## config.mk

```make
export PLATFORM = asap7
export DESIGN_NAME = tri_feeder
export DESIGN_NICKNAME = d
export VERILOG_FILES = /design/src/rtl/rast_params.sv /design/src/rtl/tri_cull.sv /design/src/rtl/tri_feeder.sv
export SDC_FILE = /design/constraint.sdc
export NUM_CORES = 1
export LEC_CHECK = 0
export BUFFER_PORTS_ARGS = -buffer_cell BUFx2_ASAP7_75t_R
export CAP_MARGIN = 20
export CORE_AREA = 0.8 0.8 37.1 37.3
export CORNER = TC
export CTS_BUF_LIST = BUFx8_ASAP7_75t_R BUFx16f_ASAP7_75t_R
export DETAILED_ROUTE_END_ITERATION = 10
export DIE_AREA = 0 0 37.9 38.1
export GPL_ROUTABILITY_DRIVEN = 0
export GPL_TIMING_DRIVEN = 0
export PLACE_DENSITY_LB_ADDON = 0.05
export SYNTH_ARGS = -nofsm -noshare
export SYNTH_HDL_FRONTEND = slang
export SYNTH_SLANG_ARGS = --single-unit
```

## constraint.sdc

```tcl
# times in ps, capacitances in fF
create_clock -name clk -period 940 [get_ports clk]
set_clock_uncertainty 10 [all_clocks]
set_input_delay 141 -clock clk [delete_from_list [all_inputs] [get_ports clk]]
set_output_delay 141 -clock clk [all_outputs]
set_load 1 [all_outputs]
```

## src/rtl/rast_params.sv

```systemverilog
// Shared rasterizer parameters: fixed-point format, triangle shape,
// feeder FIFO depth and cull counter width.
package rast_params;

    localparam int SIGFIG     = 24;
    localparam int RADIX      = 10;
    localparam int VERTS      = 3;
    localparam int AXIS       = 3;
    localparam int COLORS     = 3;
    localparam int FIFO_DEPTH = 4;
    localparam int CULL_W     = 16;

endpackage

```

## src/rtl/tri_cull.sv

```systemverilog
// Trivial-reject test: a triangle entirely off one screen edge
// (x or y, left/right/top/bottom) cannot cover any pixel.
module tri_cull
    import rast_params::*;
#(
    parameter int SIGFIG = rast_params::SIGFIG,
    parameter int VERTS  = rast_params::VERTS,
    parameter int AXIS   = rast_params::AXIS
) (
    input  logic signed [SIGFIG-1:0] tri_S [VERTS][AXIS],
    input  logic signed [SIGFIG-1:0] screen_S [2],
    output logic                     reject
);

    logic all_xl;
    logic all_xh;
    logic all_yl;
    logic all_yh;

    // AND each off-edge condition across every vertex
    always_comb begin
        all_xl = 1'b1;
        all_xh = 1'b1;
        all_yl = 1'b1;
        all_yh = 1'b1;
        for (int v = 0; v < VERTS; v++) begin
            all_xl &= (tri_S[v][0] < 0);
            all_xh &= (tri_S[v][0] >= screen_S[0]);
            all_yl &= (tri_S[v][1] < 0);
            all_yh &= (tri_S[v][1] >= screen_S[1]);
        end
        reject = all_xl | all_xh | all_yl | all_yh;
    end

endmodule

```

## src/rtl/tri_feeder.sv

```systemverilog
// Triangle FIFO in front of the rasterizer: drops trivially rejected
// triangles, queues the rest and presents the head entry at R10.
module tri_feeder
    import rast_params::*;
#(
    parameter int SIGFIG = rast_params::SIGFIG,
    parameter int VERTS  = rast_params::VERTS,
    parameter int AXIS   = rast_params::AXIS,
    parameter int COLORS = rast_params::COLORS,
    parameter int DEPTH  = rast_params::FIFO_DEPTH
) (
    input  logic                        clk,
    input  logic                        rst,
    input  logic signed [SIGFIG-1:0]    tri_in_S [VERTS][AXIS],
    input  logic unsigned [SIGFIG-1:0]  color_in_U [COLORS],
    input  logic                        valid_in_H,
    output logic                        ready_in_H,
    input  logic signed [SIGFIG-1:0]    screen_RnnnnS [2],
    input  logic                        halt_RnnnnL,
    output logic signed [SIGFIG-1:0]    tri_R10S [VERTS][AXIS],
    output logic unsigned [SIGFIG-1:0]  color_R10U [COLORS],
    output logic                        validTri_R10H,
    output logic [$clog2(DEPTH):0]      occupancy_U,
    output logic [CULL_W-1:0]           cull_count_U
);

    localparam int PW = $clog2(DEPTH);
    localparam int OW = PW + 1;
    localparam logic [OW-1:0] FULL = OW'(DEPTH);

    logic signed [SIGFIG-1:0]   tri_mem   [DEPTH][VERTS][AXIS];
    logic unsigned [SIGFIG-1:0] color_mem [DEPTH][COLORS];

    logic [PW-1:0] head;
    logic [PW-1:0] tail;
    logic          reject;
    logic          push;
    logic          enq;
    logic          pop;

    tri_cull #(
        .SIGFIG (SIGFIG),
        .VERTS  (VERTS),
        .AXIS   (AXIS)
    ) u_cull (
        .tri_S    (tri_in_S),
        .screen_S (screen_RnnnnS),
        .reject   (reject)
    );

    assign ready_in_H    = (occupancy_U < FULL);
    assign validTri_R10H = (occupancy_U != '0);
    assign push          = valid_in_H & ready_in_H;
    assign enq           = push & ~reject;
    assign pop           = validTri_R10H & halt_RnnnnL;

    // Payload storage; no reset needed since empty slots are never shown
    always_ff @(posedge clk) begin
        if (enq) begin
            for (int v = 0; v < VERTS; v++)
                for (int a = 0; a < AXIS; a++)
                    tri_mem[tail][v][a] <= tri_in_S[v][a];
            for (int c = 0; c < COLORS; c++)
                color_mem[tail][c] <= color_in_U[c];
        end
    end

    // Pointers, occupancy and saturating cull counter
    always_ff @(posedge clk) begin
        if (rst) begin
            head         <= '0;
            tail         <= '0;
            occupancy_U  <= '0;
            cull_count_U <= '0;
        end else begin
            if (enq)
                tail <= tail + 1'b1;
            if (pop)
                head <= head + 1'b1;
            unique case ({enq, pop})
                2'b10:   occupancy_U <= occupancy_U + 1'b1;
                2'b01:   occupancy_U <= occupancy_U - 1'b1;
                default: occupancy_U <= occupancy_U;
            endcase
            if (push && reject && cull_count_U != '1)
                cull_count_U <= cull_count_U + 1'b1;
        end
    end

    // Head entry drives the rasterizer straight from storage
    always_comb begin
        for (int v = 0; v < VERTS; v++)
            for (int a = 0; a < AXIS; a++)
                tri_R10S[v][a] = tri_mem[head][v][a];
        for (int c = 0; c < COLORS; c++)
            color_R10U[c] = color_mem[head][c];
    end

endmodule
```

Yosys cells after proc, flatten, opt, wreduce, memory -nomap -nowiden

Memory sizes are Yosys's and may differ from the RTL's. A register that Yosys moved wholly into a read port is not among the register bits.
Index checks and enable logic that the tools add are counted.

Magnitude comparators: 13
Reduce and logical (&&, ||, !) cells: 4
Equality and inequality tests: 3
Add/sub/neg operators: 5
Muxes and demuxes: 7
Bitwise gates (word level): 15

Operators with widths:

| cell                    | number |
|---|---|
| $ge A24 B24 Y1          | 6 |
| $lt A24 B1 Y1 const B   | 6 |
| $add A16 B1 Y16 const B | 1 |
| $ne A16 B16 Y1 const B  | 1 |
| $and A1 B1 Y1           | 11 |
| $mux W2                 | 4 |
| $pmux W3 S2             | 1 |
| $add A2 B1 Y2 const B   | 2 |
| $add A3 B1 Y3 const B   | 1 |
| $lt A3 B3 Y1 const B    | 1 |
| $or A1 B1 Y1            | 3 |
| $reduce_bool A3 Y1      | 1 |
| $sub A3 B1 Y3 const B   | 1 |
| $eq A2 B1 Y1 const B    | 1 |
| $eq A2 B2 Y1 const B    | 1 |
| $logic_and A1 B1 Y1     | 2 |
| $mux W1                 | 2 |
| $reduce_bool A2 Y1      | 1 |
| $not A1 Y1              | 1 |

Register bits after elaboration: 23
Memories kept: 2
Input port bits: 340
Output and inout bits: 309
Memory bits (writable): 1152

Memories:

| memory    | words | bits a word | rd ports | clocked after memory_dff | write ports | RTL line         | text |
|---|---|---|---|---|---|---|---|
| tri_mem   | 4     | 216         | 1        | 1                        | 1           | tri_feeder.sv:31 | `logic signed [SIGFIG-1:0] tri_mem [DEPTH][VERTS][AXIS];` |
| color_mem | 4     | 72          | 1        | 1                        | 1           | tri_feeder.sv:32 | `logic unsigned [SIGFIG-1:0] color_mem [DEPTH][COLORS];` |

Logic depth before layout (Yosys ltp)

Gate-level depths: netlist (run 1).

Depth after elaboration: 10
Depth in mapped cells: 15

By module

A second synthesis (run 1) with hierarchy kept.

Cell total of the unflattened synthesis: 6486
Area, all modules: 813.651 sq um

Modules (own cells, without submodules):

| module     | instances | cells an instance | sequential area each (sq um) | area each (sq um) |
|---|---|---|---|---|
| tri_feeder | 1         | 6075              | 343.213                      | 768.264 |
| tri_cull   | 1         | 411               | 0.000                        | 45.388 |

Worst setup path after synthesis (run 1)

No wires, ideal clock.

Kind: input -> register
Start: in tri_in_S[46] in the netlist's numbering
End: mem tri_mem[3][36] in the netlist's numbering
Stages: 14
Arrival: 536.1 ps
Setup time: 17.7 ps
Buffers on the path: 4
Setup slack: 376.2 ps
Data required time: 912.3 ps
Cell sequence: BUFx6f > AND2x2 > OA222x2 > AND4x2 > OA211x2 > OR3x1 > OR4x1 > OA221x2 > AOI21x1 > AND4x1 > BUFx6f > BUFx12f > BUFx2 > AO21x2

Word-level cells in the longest chain between the ends: 8
Elaborated cells on any way between the ends: 10
Those cells by class: 2 x order compare; 2 x mux; 6 x bitwise

Ends and longest elaborated chain:

| element                         | RTL line         | text |
|---|---|---|
| start, declared                 | tri_feeder.sv:14 | `input logic signed [SIGFIG-1:0] tri_in_S [VERTS][AXIS],` |
| $lt A24 B1 Y1                   | tri_cull.sv:29   | `all_yl &= (tri_S[v][1] < 0);` |
| $and A1 B1 Y1                   | tri_cull.sv:29   |  |
| $or A1 B1 Y1                    | tri_cull.sv:32   | `reject = all_xl \| all_xh \| all_yl \| all_yh;` |
| $or A1 B1 Y1 *                  | tri_cull.sv:32   |  |
| $not A1 Y1 *                    | tri_feeder.sv:54 | `assign enq = push & ~reject;` |
| $and A1 B1 Y1 *                 | tri_feeder.sv:54 |  |
| $mux W1 *                       | tri_feeder.sv:59 | `if (enq) begin` |
| $mux W1 (not written as such) * | tri_feeder.sv:62 | `tri_mem[tail][v][a] <= tri_in_S[v][a];` |
| end, declared                   | tri_feeder.sv:31 |  |

Mark *: on every way between the ends. The rest lies on a longest branch, timed or not.

==> impl_metrics.py, run 1 <==
metrics = {
    "sta": {
        "setup_viol": 0,
        "fin_setup_tns_ps": 0,
        "setup_slack_ps": 297.4,
        "min_period_ps": 642.6,
        "fmaxAchievable_mhz": 1556,
        "rsz0062_at_grt": "no",
        "slew_headroom": 0.6423,
        "hold_viol": 0,
        "post-route-period-util": 0.6837,
        "tightest_slew_ps": 114.5,
        "slew_violations": 0,
    },
    "power": {
        "p_switching_w": 0.002030,
        "switching_share": 0.3075,
        "power_leakage_nw": 824.6,
        "p_seq_frac": 0.474,
        "p_int_w": 0.004571,
        "ir_worst_vdd_mv": 2.328,
        "pwr-share-comb": 0.362,
        "clkPwrFrac": 0.164,
        "p_per_area_mw_per_mm2": 7289,
    },
    "synthesis": {
        "netlist_area_um2": 822.6,
        "syn_nets": 6822,
        "synth_cell_types": 43,
        "yosys_warnings": 1,
        "synthFlopType": "DFFHQNx1",
        "synth_seq_cells": 1177,
        "synth-async-reset-ratio": 0,
        "synth-simple-area-share": 0.2001,
        "synth_xor_area_frac": 0.01501,
        "syn-mean-instance-area_um2": 0.1269,
        "yosysSeqAreaShare": 0.4172,
        "syn_inst": 6482,
        "synth_compound_area_frac": 0.2575,
        "synth_comb_area_leader": "compound AO/OA/AOI/OAI gates",
        "synth_fa_ha_area_frac": 0.004626,
    },
    "die": {
        "die_area_mm2": 0.001444,
        "design.core.area_mm2": 0.001323,
        "fp.dieH_um": 38.10,
        "start_util": 0.6219,
        "num_rows": 135,
        "dieWidth_um": 37.90,
        "ioPinCount": 649,
    },
    "global_route": {
        "overflow": 0,
        "grt_usage": 0.1698,
        "grt_pass1_vias": 53040,
        "grt_max_degree": 25,
        "grt_pass1_wl_mm": 30.40,
    },
    "final_layout": {
        "final_common_cell": "AO21x1",
        "multiInputGateArea_um2": 392.5,
        "fill_cells": 7386,
        "final_layout_size_suffix_gt1_frac": 0.2660,
        "area_delta_synth_final_pct": 10.10,
        "layout.area.seq_um2": 343.2,
        "final_cell_mix": "1,553 x AO21x1, 1,448 x NOR2x1, 1,177 x DFFHQNx1, 844 x BUFx2, 681 x INVx1",
        "n_antenna_cell": 0,
        "final_nets": 7533,
    },
    "worst_setup_path": {
        "critical_path_peak_fanout": 10,
        "cpMaxStageDelayCell": "BUFx2",
        "r2r_slack_ps": 477,
        "r2r.worst_path.cells": 9,
        "rr_endpoint": "cull_count_U[3]",
        "endpoint_kind": "primary output",
        "required_ps": 789,
        "cpPeakStageDelay_ps": 68,
        "critical_path_class": "reg -> out",
        "reg2reg_from": "cull_count_U[3]",
        "crit_top_cell": "BUFx2",
        "worst_setup_path_start_kind": "register",
        "crit_chain": "BUFx2 > INVx1 > BUFx2 > BUFx2 > OA211x2 > AO21x1 > BUFx2",
        "worstPathArrival_ps": 492,
    },
    "routing": {
        "postRouteAntennaNets": 0,
        "via_count": 59420,
        "drc_errors": 0,
        "avgViaCountPerCell": 7.838,
        "drtIter0Drc": 1298,
        "wl_per_cell_um": 2.779,
        "firstDrtPassIters": 5,
        "drt_wl_total_mm": 21.07,
    },
    "clocking": {
        "h-tree-depth": 3,
        "cts_hold_buf": 0,
        "clock_path_buffers": 3,
        "cts_setup_buffers": 0,
        "cts_tree": "built",
        "clk_pin_slew_ps": 20,
        "cts.sinks": 1177,
        "cts-buffers-inserted": 66,
        "cts_root_buffer": "BUFx8",
        "post_cts_resized": 0,
        "clkLatencyLatePin_ps": 105,
    },
    "run_status": {
        "status": "completed",
    },
    "hold_path": {
        "hold_path_end": "tri_mem[1][167]",
        "hold_path_class": "in -> reg",
        "holdPathStages": 2,
        "holdCritStartpoint": "tri_in_S[167]",
    },
    "job": {
        "timing.max_cap.violations": 0,
    },
    "placement": {
        "port_buffers": 643,
        "place.detailed.hpwl_mm": 15.42,
        "dp_slack_ps": 248.0,
    },
}
==> metal layers <==
metal | global-route usage | vias to the layer above | routed length [um]
M7 | 0 | - | 6
M6 | 0 | 2 | 14
M5 | 0.05872 | 10 | 1165
M4 | 0.06070 | 635 | 2954
M3 | 0.3246 | 4173 | 9459
M2 | 0.3926 | 32030 | 7471
M1 | - | 22560 | -
==> area by class of cell <==
type,instances,area share
Timing Repair Buffer,643,0.05176
Buffer,454,0.06354
Tap cell,338,0.01088
Inverter,670,0.03236
Clock buffer,83,0.02650
Multi-Input combinational cell,4181,0.4334
Sequential cell,1177,0.3790
Clock inverter,35,0.002592
==> worst max-delay path: cells and delay by family, from the launching register on <==
family | cells | cell delay [ps]
AO/OA/AOI/OAI | 2 | 73
buffers and inverters | 5 | 247
flip-flops | 1 | 50
==> cells in the mapped netlist (17+ instances only) <==
cell / instances / area [um2]
AND2x2: 41 / 3.587
AO22x1: 26 / 3.412
BUFx3: 121 / 10.59
OA211x2: 325 / 37.91
BUFx12f: 115 / 30.18
OR3x1: 17 / 1.487
BUFx2: 201 / 14.65
AO21x1: 1553 / 135.9
NAND2x1: 306 / 26.77
MAJx2: 29 / 3.805
INVx1: 670 / 29.31
AO21x2: 200 / 20.41
XNOR2x2: 67 / 10.75
AND3x1: 20 / 1.750
DFFHQNx1: 1177 / 343.2
NOR2x1: 1448 / 126.7
==> per-stage QoR <==
step / power [W] / hold slack (ps) / instances / area [um2] / util
2_1_floorplan: 0.005005 / 48.95 / 6482 / 822.6 / -
3_3_place_gp: 0.005523 / 51.81 / 7463 / 879.3 / 0.6648
3_5_place_dp: 0.005550 / 53.20 / 7463 / 879.3 / 0.6648
4_1_cts: 0.006598 / 39.08 / 7581 / 905.7 / 0.6847
5_1_grt: 0.006788 / 42.19 / 7581 / 905.7 / 0.6847
6_report: 0.006601 / 47.01 / 7581 / 905.7 / 0.6847
==> cell families after synthesis <==
| logic type | count (synthesis) |
|---|---|
| AOI/OAI and AO/OA | 2202 |
| xor gates and xnor gates | 77 |
| and+or+nand+nor | 1873 |
| buffers and inverters | 1124 |
| adders and majority gates | 29 |
| DFF | 1177 |
==> state kept, by name, indices dropped and copies added, names as in the netlist, named ones only <==
signal,flops
tri_mem,864
head,2
color_mem,288
cull_count_U,16
tail,2
occupancy_U,3
==> how the worst max path moves through the flow <==
stage | start | end | slack, ps | cells after the start
2_1_floorplan | tri_in_S[46] | tri_mem[3][36] | 376 | 14
3_3_place_gp | tri_in_S[129] | tri_mem[0][117] | 249 | 14
3_5_place_dp | tri_in_S[129] | tri_mem[0][112] | 248 | 14
4_1_cts | register | tri_R10S[122] | 301 | 7
5_1_grt | register | tri_R10S[75] | 285 | 7
6_report | register | tri_R10S[1] | 297 | 7
==> power groups by stage <==
stage | sequential, W | clock, W | combinational [W]
after CTS | 0.00313 | 0.00108 | 0.00238
final | 0.00313 | 0.00108 | 0.00239
after floorplan | 0.00314 | 0 | 0.00186
after global placement | 0.00317 | 0 | 0.00235
after global routing | 0.00316 | 0.00112 | 0.00250
after detailed placement | 0.00318 | 0 | 0.00237
Note: power is estimated with default switching activity, not from simulation.
==> inputs of run 2 (changes only) <==
--- a/config.mk
+++ b/config.mk
@@ -7,11 +7,11 @@
 export LEC_CHECK = 0
 export BUFFER_PORTS_ARGS = -buffer_cell BUFx2_ASAP7_75t_R
 export CAP_MARGIN = 20
-export CORE_AREA = 0.8 0.8 37.1 37.3
+export CORE_AREA = 0.8 0.8 40 40.2
 export CORNER = TC
 export CTS_BUF_LIST = BUFx8_ASAP7_75t_R BUFx16f_ASAP7_75t_R
 export DETAILED_ROUTE_END_ITERATION = 10
-export DIE_AREA = 0 0 37.9 38.1
+export DIE_AREA = 0 0 40.8 41
 export GPL_ROUTABILITY_DRIVEN = 0
 export GPL_TIMING_DRIVEN = 0
 export PLACE_DENSITY_LB_ADDON = 0.05
==> constraint.sdc (replaced) <==
# times in ps, capacitances in fF
create_clock -name clk -period 540 [get_ports clk]
set_clock_uncertainty 10 [all_clocks]
set_input_delay 81 -clock clk [delete_from_list [all_inputs] [get_ports clk]]
set_output_delay 81 -clock clk [all_outputs]
set_load 1 [all_outputs]
==> run 2 against run 1 <==
Effect of this change:
- cell count rose by 6.3%
- global-route usage fell by 1.4 points
- sequential share of layout area fell by 1.4 points
- critical path type is now in -> reg
- cell area rose by 3.7%
- clock-buffer cell count rose by 2
- sequential power rose by 74%
- largest power group unchanged
- combinational power rose by 77%
==> impl_metrics.py, run 2 (same netlist as run 1, synthesis figures left out) <==
metrics = {
    "sta": {
        "setup_slack_ps": 8.754,
        "slew_violations": 0,
        "hold_viol": 0,
        "fin_setup_tns_ps": 0,
        "rsz0062_at_grt": "no",
        "slew_headroom": 0.6747,
        "tightest_slew_ps": 104.1,
        "setup_viol": 0,
        "min_period_ps": 531.2,
        "post-route-period-util": 0.9838,
        "fmaxAchievable_mhz": 1882,
    },
    "worst_setup_path": {
        "critical_path_peak_fanout": 10,
        "cp-startpoint": "tri_in_S[118]",
        "r2r.worst_path.cells": 9,
        "crit_end": "tri_mem[0][117]",
        "endpoint_kind": "register",
        "critical_path_class": "in -> reg",
        "r2r_slack_ps": 73,
        "worst_setup_path_start_kind": "input pin",
        "worstPathArrival_ps": 607,
        "required_ps": 616,
        "reg2reg_from": "cull_count_U[1]",
        "rr_endpoint": "cull_count_U[3]",
    },
    "placement": {
        "dpl.cell_count": 7488,
        "port_buffers": 643,
        "dp_slack_ps": -105.3,
        "place.detailed.hpwl_mm": 16.21,
    },
    "clocking": {
        "cts-buffers-inserted": 67,
        "cts.sinks": 1177,
        "clkLatencyLatePin_ps": 105,
        "cts_tree": "built",
        "cts_root_buffer": "BUFx8",
        "h-tree-depth": 3,
        "clk_pin_slew_ps": 18,
        "clock_path_buffers": 3,
    },
    "routing": {
        "wl_m2_mm": 8.534,
        "dr_wl_m4_mm": 2.675,
        "postRouteAntennaNets": 0,
        "drtIter0Drc": 1197,
        "via_count": 61300,
        "m3_length_mm": 10.43,
        "drt_wl_total_mm": 22.40,
        "drc_errors": 0,
        "avgViaCountPerCell": 7.606,
        "wl_per_cell_um": 2.779,
        "firstDrtPassIters": 6,
    },
    "die": {
        "ioPinCount": 649,
        "start_util": 0.5367,
        "die_area_mm2": 0.001673,
        "num_rows": 145,
        "design.core.area_mm2": 0.001533,
        "fp.dieH_um": 41,
        "dieWidth_um": 40.80,
    },
    "power": {
        "power_leakage_nw": 855.4,
        "p_per_area_mw_per_mm2": 12290,
        "ir_worst_vdd_mv": 3.937,
    },
    "final_layout": {
        "fill_cells": 8549,
        "fin_cells": 8059,
        "largest-register": "tri_mem",
        "n_antenna_cell": 0,
        "final_nets": 7989,
        "area_delta_synth_final_pct": 14.19,
        "final_layout_size_suffix_gt1_frac": 0.3095,
        "final_common_cell": "AO21x1",
        "largest_reg_flops": 864,
        "final_cell_mix": "1,552 x AO21x1, 1,448 x NOR2x1, 1,291 x BUFx2, 1,177 x DFFHQNx1, 680 x INVx1",
        "reg.largest.list": "tri_mem x864, color_mem x288, cull_count_U x16",
    },
    "job": {
        "timing.max_cap.violations": 0,
    },
    "global_route": {
        "overflow": 0,
        "grt_max_degree": 24,
        "grt_usage": 0.1556,
        "grt_pass1_vias": 54730,
        "grt_pass1_wl_mm": 32.11,
    },
    "hold_path": {
        "hold_path_class": "in -> reg",
        "holdCritStartpoint": "color_in_U[19]",
    },
    "run_status": {
        "status": "completed",
    },
}
run 2: metrics by stage:
step / util / area [um2] / total power [W] / hold WS, ps
CTS: 0.6124 / 938.6 / 0.01155 / 0.001915
detailed placement: 0.5742 / 880.0 / 0.009679 / 53.86
finish: 0.6128 / 939.3 / 0.01154 / 9.923
global placement: 0.5742 / 880.0 / 0.009651 / 52.73
global route: 0.6128 / 939.3 / 0.01188 / 0.09370
floorplan: - / 822.6 / 0.008712 / 48.95
run 2: worst min path at each step:
stage,cells after the start,endpoint
2_1_floorplan,1,cull_count_U[14]
3_3_place_gp,1,cull_count_U[14]
3_5_place_dp,1,cull_count_U[14]
4_1_cts,3,color_mem[0][38]
5_1_grt,3,color_mem[0][66]
6_report,3,color_mem[3][19]
run 2: area by class of cell:
type,instances,area (um2),share of cell area
multi-input cells,4181,392.5,0.4179
flip-flops and latches,1177,343.2,0.3654
repair buffers,1098,80.06,0.08523
plain buffers,454,57.77,0.06150
inverters,670,29.34,0.03123
clock buffers,85,23.91,0.02546
well taps,363,10.59,0.01127
clock inverters,31,1.881,0.002002
run 2: power by group:
group          switching, W  leakage (nW)  internal [W]
sequential         0.000858           267       0.00459
clock              0.000916          38.9      0.000946
combinational       0.00178           550       0.00246
run 2: per-layer routing:
metal	vias to the layer above	share of wire	GRT usage
M1	23470	-	-
M4	574	0.12	0.05232
M7	-	0.000045	0
M6	4	0.00036	0
M2	33480	0.38	0.3663
M5	14	0.033	0.03225
M3	3747	0.47	0.3089
run 2: critical path, stage by stage:
cell and delay, ps:
BUFx2 16, BUFx2 30, XNOR2x2 39, OA211x2 37
OA211x2 39, AND3x1 23, OA211x2 41, OA31x2 26
OA221x2 33, AOI21x1 27, AND4x1 44, BUFx6f 29
BUFx4f 39, BUFx3 39, AO21x1 24
run 2: timing repair:
| action | CTS | global route |
|---|---|---|
| hold buffers | 449 | 5 |
| resized for setup | 4 | 10 |
| endpoints found under the hold margin | 1123 | 9 |
| setup buffers | 0 | 1 |
| setup endpoints to repair | 220 | 201 |
==> inputs of run 3 (changes only) <==
--- a/config.mk
+++ b/config.mk
@@ -15,6 +15,7 @@
 export GPL_ROUTABILITY_DRIVEN = 0
 export GPL_TIMING_DRIVEN = 0
 export PLACE_DENSITY_LB_ADDON = 0.05
+export SETUP_SLACK_MARGIN = 20.0
 export SYNTH_ARGS = -nofsm -noshare
 export SYNTH_HDL_FRONTEND = slang
 export SYNTH_SLANG_ARGS = --single-unit
==> run 3 against run 2 <==
Effect of this change:
- via count grew 0.31%
- register-to-register slack is essentially flat
- sequential share of layout area is essentially flat
- global-route usage is essentially flat
- setup slack gained 6.1 ps
- clock power is essentially flat
- hold slack gained 0.12 ps
- clock-buffer cell count is the same
- die area is the same
- fmax grew 1.2%
- critical endpoint is now tri_mem[0][116]
- critical path depth is the same
==> impl_metrics.py, run 3 (same netlist as run 1, synthesis figures left out) <==
metrics = {
    "die": {
        "die_area_mm2": 0.001673,
        "dieWidth_um": 40.80,
        "ioPinCount": 649,
        "num_rows": 145,
        "start_util": 0.5367,
        "design.core.area_mm2": 0.001533,
        "fp.dieH_um": 41,
    },
    "routing": {
        "wl_per_cell_um": 2.781,
        "avgViaCountPerCell": 7.627,
        "drc_errors": 0,
        "drtIter0Drc": 1185,
        "postRouteAntennaNets": 0,
        "via_count": 61480,
        "drt_wl_total_mm": 22.41,
        "firstDrtPassIters": 4,
    },
    "final_layout": {
        "reg.largest.list": "tri_mem x864, color_mem x288, cull_count_U x16",
        "n_antenna_cell": 0,
        "area_delta_synth_final_pct": 14.33,
        "largest-register": "tri_mem",
        "fin_cells": 8061,
        "final_nets": 7991,
        "final_layout_size_suffix_gt1_frac": 0.3097,
        "final_common_cell": "AO21x1",
        "largest_reg_flops": 864,
        "final_cell_mix": "1,552 x AO21x1, 1,448 x NOR2x1, 1,273 x BUFx2, 1,177 x DFFHQNx1, 680 x INVx1",
    },
    "sta": {
        "slew_headroom": 0.6622,
        "setup_viol": 0,
        "min_period_ps": 525.2,
        "tightest_slew_ps": 108.1,
        "setup_slack_ps": 14.82,
        "fmaxAchievable_mhz": 1904,
        "hold_viol": 0,
        "rsz0062_at_grt": "yes",
        "post-route-period-util": 0.9726,
        "slew_violations": 0,
    },
    "hold_path": {
        "holdPathStages": 3,
        "hold_path_class": "in -> reg",
    },
    "job": {
        "timing.max_cap.violations": 0,
    },
    "power": {
        "p_per_area_mw_per_mm2": 12280,
        "power_leakage_nw": 858.7,
        "ir_worst_vdd_mv": 3.939,
    },
    "worst_setup_path": {
        "endpoint_kind": "register",
        "r2r.worst_path.cells": 9,
        "worst_setup_path_start_kind": "input pin",
        "critical_path_class": "in -> reg",
        "crit_top_cell": "OA211x2",
        "critical_path_peak_fanout": 10,
        "worstPathArrival_ps": 601,
        "crit_chain": "BUFx2 > BUFx2 > XNOR2x2 > OA211x2 > OA211x2 > AND3x1 > OA211x2 > OA31x2 > OA221x2 > AOI21x1 > AND4x1 > BUFx6f > BUFx4f > BUFx3 > AO21x1",
        "cpPeakStageDelay_ps": 44,
        "cpMaxStageDelayCell": "AND4x1",
        "required_ps": 616,
    },
    "placement": {
        "dpl.cell_count": 7488,
        "place.detailed.hpwl_mm": 16.21,
        "port_buffers": 643,
        "dp_slack_ps": -105.3,
    },
    "clocking": {
        "cts-buffers-inserted": 67,
        "clock_path_buffers": 3,
        "cts_root_buffer": "BUFx8",
        "h-tree-depth": 3,
        "cts.sinks": 1177,
        "clkLatencyLatePin_ps": 104,
        "cts_tree": "built",
        "clk_pin_slew_ps": 17,
    },
    "global_route": {
        "grt_max_degree": 24,
        "grt_pass1_vias": 54750,
        "overflow": 0,
        "grt_pass1_wl_mm": 32.12,
        "grt_usage": 0.1557,
    },
    "run_status": {
        "status": "completed",
    },
}
==> run 3: cell count changes in the layout (fill, tap and decap cells not counted), sizes merged <==
cell | before | now
BUF | 1637 | 1639
==> run 3: metal layers <==
layer	global-route usage	wire length (um)
M6	0	9
M3	0.3090	10440
M5	0.03247	766
M4	0.05232	2692
M7	0	0
M2	0.3665	8507
==> run 3: cell type report <==
cell class | instances | area (um2)
multi-input cells | 4181 | 392.5
repair buffers | 1100 | 80.23
clock buffers | 85 | 23.91
inverters | 670 | 29.36
plain buffers | 454 | 58.76
fillers | 8549 | 592.2
clock inverters | 31 | 1.881
well taps | 363 | 10.59
flip-flops and latches | 1177 | 343.2
==> run 3: final timing paths <==
kind                                       from          endpoint  slack, ps
worst max-delay path              tri_in_S[118]   tri_mem[0][116]         15
worst min-delay path             color_in_U[44]  color_mem[0][44]         10
worst max register to register  cull_count_U[1]   cull_count_U[3]         74
worst min register to register          head[0]          register         51
==> run 3: critical path: cells and delay by family <==
kind | cells | cell delay (ps)
xor gates and xnor gates | 1 | 39
buffers and inverters | 5 | 152
and+or+nand+nor | 2 | 67
AOI/OAI and AO/OA | 7 | 222
==> run 3: stage by stage <==
stage	total power [W]	util	setup TNS [ps]	hold WS (ps)	area [um2]
final	0.01155	0.6136	0	10.04	940.5
after global routing	0.01189	0.6136	0	0.09370	940.5
after CTS	0.01155	0.6126	0	0.001915	938.9
after detailed placement	0.009679	0.5742	-91649	53.86	880.0
after global placement	0.009651	0.5742	-90677	52.73	880.0
after floorplan	0.008712	-	0	48.95	822.6
==> run 3: what timing repair did <==
item,CTS,global route
endpoints found under the hold margin,1123,9
gates resized for setup,12,48
setup buffers,2,0
pin swaps,0,0
cloned,0,1
setup endpoints to repair,368,806
hold buffers,449,5
==> run 3: report_power, final <==
part           total (W)  internal [W]  switching, W
clock network    0.00186      0.000946      0.000916
logic            0.00424       0.00246       0.00178
registers        0.00545       0.00459      0.000858
total             0.0115       0.00800       0.00355
